### src/rtl/cache_pkg.sv
// Shared widths and controller state encoding for the direct-mapped cache datapath.
package cache_pkg;

    localparam int TAG_W  = 9;
    localparam int IDX_W  = 3;
    localparam int DATA_W = 32;
    localparam int ADDR_W = TAG_W + IDX_W;

    typedef enum logic [2:0] {
        IDLE   = 3'd0,
        LOOKUP = 3'd1,
        MEM_RD = 3'd2,
        FILL   = 3'd3,
        MEM_WR = 3'd4,
        DONE   = 3'd5
    } ctrl_state_t;

endpackage

### src/rtl/cache_controller_sat_counter.sv
// Saturating up-counter used for the hit and miss statistics.
module sat_counter #(
    parameter int W = 16
) (
    input  logic         clk,
    input  logic         rst_n,
    input  logic         inc,
    output logic [W-1:0] count
);

    logic [W-1:0] cnt_q;

    // Increment on request, holding at all-ones instead of wrapping.
    always_ff @(posedge clk or negedge rst_n) begin
        if (!rst_n) begin
            cnt_q <= '0;
        end else if (inc && (cnt_q != {W{1'b1}})) begin
            cnt_q <= cnt_q + {{(W-1){1'b0}}, 1'b1};
        end
    end

    assign count = cnt_q;

endmodule

### src/rtl/cache_controller.sv
// Sequencing FSM for a write-through, no-write-allocate direct-mapped cache.
module cache_controller #(
    parameter int TAG_W  = 9,
    parameter int IDX_W  = 3,
    parameter int DATA_W = 32,
    parameter int CNT_W  = 16
) (
    input  logic                   clk,
    input  logic                   rst_n,
    input  logic                   cpu_req,
    input  logic                   cpu_we,
    input  logic [TAG_W+IDX_W-1:0] cpu_addr,
    input  logic [DATA_W-1:0]      cpu_wdata,
    output logic                   cpu_busy,
    output logic                   cpu_done,
    output logic [DATA_W-1:0]      cpu_rdata,
    output logic                   cpu_hit,
    output logic [IDX_W-1:0]       cache_index,
    output logic [TAG_W-1:0]       cache_tag_in,
    output logic [DATA_W-1:0]      cache_data_in,
    output logic                   cache_write,
    input  logic                   cache_valid,
    input  logic [TAG_W-1:0]       cache_tag_out,
    input  logic [DATA_W-1:0]      cache_data_out,
    output logic [TAG_W+IDX_W-1:0] mem_addr,
    output logic [DATA_W-1:0]      mem_wdata,
    output logic                   mem_write,
    input  logic [DATA_W-1:0]      mem_rdata,
    output logic [CNT_W-1:0]       hit_count,
    output logic [CNT_W-1:0]       miss_count
);

    import cache_pkg::*;

    localparam int AW = TAG_W + IDX_W;

    ctrl_state_t       state_q;
    logic [AW-1:0]     addr_q;
    logic              we_q;
    logic [DATA_W-1:0] wdata_q;
    logic [DATA_W-1:0] rdata_q;
    logic              hit_q;
    logic              hit_s;
    logic              lookup_s;
    logic              fill_s;

    assign hit_s    = cache_valid && (cache_tag_out == addr_q[AW-1:IDX_W]);
    assign lookup_s = (state_q == LOOKUP);
    assign fill_s   = (state_q == FILL);

    // Request latch, state sequencing and the registered CPU read results.
    always_ff @(posedge clk or negedge rst_n) begin
        if (!rst_n) begin
            state_q <= IDLE;
            addr_q  <= '0;
            we_q    <= 1'b0;
            wdata_q <= '0;
            rdata_q <= '0;
            hit_q   <= 1'b0;
        end else begin
            case (state_q)
                IDLE: begin
                    if (cpu_req) begin
                        addr_q  <= cpu_addr;
                        we_q    <= cpu_we;
                        wdata_q <= cpu_wdata;
                        state_q <= LOOKUP;
                    end
                end
                LOOKUP: begin
                    hit_q <= hit_s;
                    if (we_q) begin
                        state_q <= MEM_WR;
                    end else if (hit_s) begin
                        rdata_q <= cache_data_out;
                        state_q <= DONE;
                    end else begin
                        state_q <= MEM_RD;
                    end
                end
                MEM_RD:  state_q <= FILL;
                FILL: begin
                    rdata_q <= mem_rdata;
                    state_q <= DONE;
                end
                MEM_WR:  state_q <= DONE;
                DONE:    state_q <= IDLE;
                default: state_q <= IDLE;
            endcase
        end
    end

    // A write hit updates the line in the same cycle it is detected.
    assign cache_write   = (lookup_s && we_q && hit_s) || fill_s;
    assign cache_data_in = fill_s ? mem_rdata : wdata_q;
    assign cache_index   = addr_q[IDX_W-1:0];
    assign cache_tag_in  = addr_q[AW-1:IDX_W];
    assign mem_addr      = addr_q;
    assign mem_wdata     = wdata_q;
    assign mem_write     = (state_q == MEM_WR);
    assign cpu_busy      = (state_q != IDLE);
    assign cpu_done      = (state_q == DONE);
    assign cpu_rdata     = rdata_q;
    assign cpu_hit       = hit_q;

    sat_counter #(.W(CNT_W)) u_hit_cnt (
        .clk   (clk),
        .rst_n (rst_n),
        .inc   (lookup_s && hit_s),
        .count (hit_count)
    );

    sat_counter #(.W(CNT_W)) u_miss_cnt (
        .clk   (clk),
        .rst_n (rst_n),
        .inc   (lookup_s && !hit_s),
        .count (miss_count)
    );

endmodule

### config.mk
export PLATFORM = asap7
export DESIGN_NAME = cache_controller
export DESIGN_NICKNAME = d
export VERILOG_FILES = /design/src/rtl/cache_pkg.sv /design/src/rtl/cache_controller_sat_counter.sv /design/src/rtl/cache_controller.sv
export SDC_FILE = /design/constraint.sdc
export NUM_CORES = 1
export LEC_CHECK = 0
export ABC_AREA = 1
export BUFFER_PORTS_ARGS = -buffer_cell BUFx2_ASAP7_75t_R
export CAP_MARGIN = 20
export CORE_MARGIN = 0.75
export CORE_UTILIZATION = 53
export CORNER = TC
export CTS_BUF_LIST = BUFx4_ASAP7_75t_R BUFx8_ASAP7_75t_R
export DETAILED_ROUTE_END_ITERATION = 7
export PLACE_DENSITY = 0.84
export SYNTH_ARGS = -nofsm -noshare
export SYNTH_HDL_FRONTEND = slang
export SYNTH_SLANG_ARGS = --single-unit
export TNS_END_PERCENT = 20
### constraint.sdc
# times in ps, capacitances in fF
create_clock -name clk -period 400 [get_ports clk]
set_clock_uncertainty 5 [all_clocks]
set_input_delay 60 -clock clk [delete_from_list [all_inputs] [get_ports clk]]
set_output_delay 60 -clock clk [all_outputs]
set_load 1 [all_outputs]
==> summary.txt <==
STA
  • Min Tclk post-route: 387.5 ps
  • Max-slew violation count: 0
  • Max Clk Rate: 2.581 GHz
  • Final TNS setup: 0 ps
  • Final Cycle Share: 96.86%
  • RSZ-0062 raised after global routing: no
  • Worst slew pin tran: 192.1 ps
  • Rel. slew slack: 39.98%
  • Final setup violation count: 0
  • Final hold violation count: 0

Die
  • Die area: 240.7 um^2
  • Die span in x: 15.51 um
  • Die H: 15.51 um
  • Starting Density: 54.05%
  • Core Area: 192.6 um^2
  • Ports: 279
  • Rows: 51

Pwr
  • Max IR drop VDD: 5.863 mV
  • Sw frac: 43.22%
  • Flop pwr share: 26.4%
  • Power per Cell Area: 15140 mW/mm^2
  • Switching power: 0.8791 mW
  • Total chip power: 2.034 mW
  • Clock power share: 15.3%
  • Static leakage: 98.24 nW
  • Int Pwr: 1.155 mW
  • Comb pwr share: 58.3%

Synthesis
  • Yosys reg bits: 113
  • Post-synth top flop: DFFASRHQNx1
  • Async SR Flop Fraction: 100.0%
  • Post-synthesis area per instance: 0.1359 um^2
  • Synth cell count leaders: 121 x INVx1, 113 x DFFASRHQNx1, 112 x AO21x1, 82 x AND3x1, 65 x NAND2x2
  • Sequential area share after synthesis: 41.15%
  • Unique masters post-synth: 32
  • Mapped Area: 104.1 um^2
  • Gate Count Post-Synth: 766
  • Post-synthesis cell type with the largest combined area: DFFASRHQNx1
  • Share of the synthesized area in the top cell type: 41.15%
  • Synth top area cells: DFFASRHQNx1 41%, AO21x1 9.4%, NAND2x2 9.1%
  • YS warnings: 1
  • Count leader, synth: INVx1

CTS
  • Clock Path Buffers: 2
  • CTS Root Buffer Type: BUFx4
  • Reg clk slew, reported paths: 17 ps
  • CTS tree: built
  • H-Tree Level Count: 4
  • Clock sinks: 113
  • Clk Latency, worst-skew pair: 78 ps
  • CTS Buf Count: 17

GRT
  • First-pass GRT wire length: 3.987 mm
  • Largest net degree at the start of global routing: 64
  • Number of global-route vias before repair: 7897
  • GRT Residual Overflow: 0
  • GRT Util Overall: 12.94%

Finish
  • Multi-input logic area: 51.22 um^2
  • Fillers: 1057
  • Layout Nets: 1265
  • Fraction of layout cells with a size suffix above 1: 38.32%
  • Non-Filler Instances: 1258
  • Layout Utilization: 69.74%
  • FF+latch area: 42.84 um^2
  • Final antenna diode count: 0
  • Synth-to-Final Area Change: 29.02%
  • Post-route cell area: 134.3 um^2

Worst setup path
  • CP Class: flip-flop to primary output
  • CP Capture Type: primary output
  • Startpoint types: flip-flop
  • Critical path fanouts, max: 4
  • CP Cell Sequence: INVx1 -> AND3x1 -> NAND2x1 -> OR3x1 -> NAND2x1 -> BUFx2
  • Crit path required time: 335 ps
  • Crit. path cell count: 6
  • R2R setup slack: 51 ps
  • Slowest CP cell: DFFASRHQNx1
  • Most used cell, CP: NAND2x1
  • CP bufs+invs: 2
  • Crit-path leading delay family: simple AND/OR/NAND/NOR gates
  • Worst path max stage delay: 73 ps
  • FF-to-FF path depth: 8
  • Arr. time, crit path: 322 ps

Route
  • DRT antenna net count: 0
  • # DRC: 0
  • Via Count: 8263
  • Aggregate routed wire length: 2.510 mm
  • Initial drt markers: 137
  • WL/cell: 1.995 um
  • Drt first pass iters: 3
  • Via/cell ratio: 6.568

Worst hold path
  • Hold/Removal Path Class: input port to flip-flop
  • Hold Crit Depth: 3

Outcome
  • Outcome: completed

Placed design
  • HPWL Detailed: 1.931 mm
  • Placed cell areas: 129.8 um^2
  • Gpl congestion: 0.5897
  • Dpl cells: 1224
  • Port Buffers: 278

Run
  • Max Cap Viol: 0
==> tightest hold or removal path: stages <==
cell and delay, ps:
BUFx2 15, AND3x1 15, AO21x1 17
==> worst paths after layout <==
check,end,from
worst max-delay path,cache_write,state_q[0]
worst min-delay path,mem_wdata[2],cpu_wdata[2]
worst max register to register,cpu_rdata[25],state_q[0]
worst min register to register,u_hit_cnt.count[15],u_hit_cnt.count[15]
max in group asynchronous,mem_wdata[22],rst_n
min in group asynchronous,u_hit_cnt.count[9],rst_n
==> through the flow <==
step	hold slack, ps	setup WS (ps)
2_1_floorplan	33.84	85.37
3_3_place_gp	51.12	65.01
3_5_place_dp	50.22	62.90
4_1_cts	1.836	3.116
5_1_grt	4.127	2.464
6_report	9.712	12.55
==> power groups by stage <==
stage	logic [mW]	registers, mW	clock network [mW]
finish	1.19	0.537	0.312
CTS	1.18	0.539	0.314
floorplan	0.891	0.538	0
global placement	1.17	0.543	0
global route	1.24	0.543	0.326
detailed placement	1.18	0.545	0
==> per-layer routing <==
metal | vias to the layer above | GRT usage, % | share of wire, % | routed length, um
M1 | 3055 | - | - | -
M2 | 4380 | 27.85 | 32 | 813
M3 | 643 | 26.04 | 49 | 1228
M4 | 185 | 5.214 | 13 | 316
M5 | 0 | 4.447 | 6.0 | 150
M6 | 0 | 0 | 0 | 0
M7 | - | 0 | 0 | 0
==> final cells by class <==
type / instances / share of cell area [%]
multi-input cells: 475 / 38.14
flip-flops and latches: 113 / 31.89
repair buffers: 296 / 16.66
inverters: 127 / 4.255
tie cells: 113 / 3.680
clock buffers: 19 / 2.366
well taps: 102 / 2.215
clock inverters: 13 / 0.7924
==> what timing repair did <==
| action | CTS | global route |
|---|---|---|
| setup endpoints to repair | 33 | 33 |
| endpoints found under the hold margin | 0 | 3 |
| hold buffers | 0 | 1 |
| setup buffers | 0 | 1 |
| resized for setup | 6 | 2 |
==> layout by cell type, fill, tap and decap left out, drive strengths merged <==
cell type,synthesis,final
AO21,112,112
AND2,4,4
NOR2,34,34
BUF,50,315
OA21,1,1
AOI21,23,23
OR3,6,6
TIEHI,1,113
AND3,83,83
OR2,1,1
NAND2,125,125
XNOR2,7,7
INV,127,140
OAI21,39,39
AOI22,1,1
NAND3,9,9
AND4,1,1
XOR2,22,22
AO22,1,1
OAI22,1,1
NOR3,5,5
DFFASRHQN,113,113
==> cells by family (layout without fill, tap and decap cells) <==
group           count (synthesis)  after routing  share of synthesized area, %
compound gates                178            178                         16.86
xor+xnor                       29             29                         4.468
simple gates                  268            268                         27.87
buf+inv                       177            455                         9.608
flops                         113            113                         41.15
other cells                     1            113                       0.04202
==> sequential cells by signal, indices dropped and copies added, names as in the netlist <==
signal,count
state_q,3
cpu_rdata,32
mem_addr,12
u_miss_cnt.count,16
cpu_hit,1
u_hit_cnt.count,16
mem_wdata,32
we_q,1
Note: power is estimated with default switching activity, not from simulation.
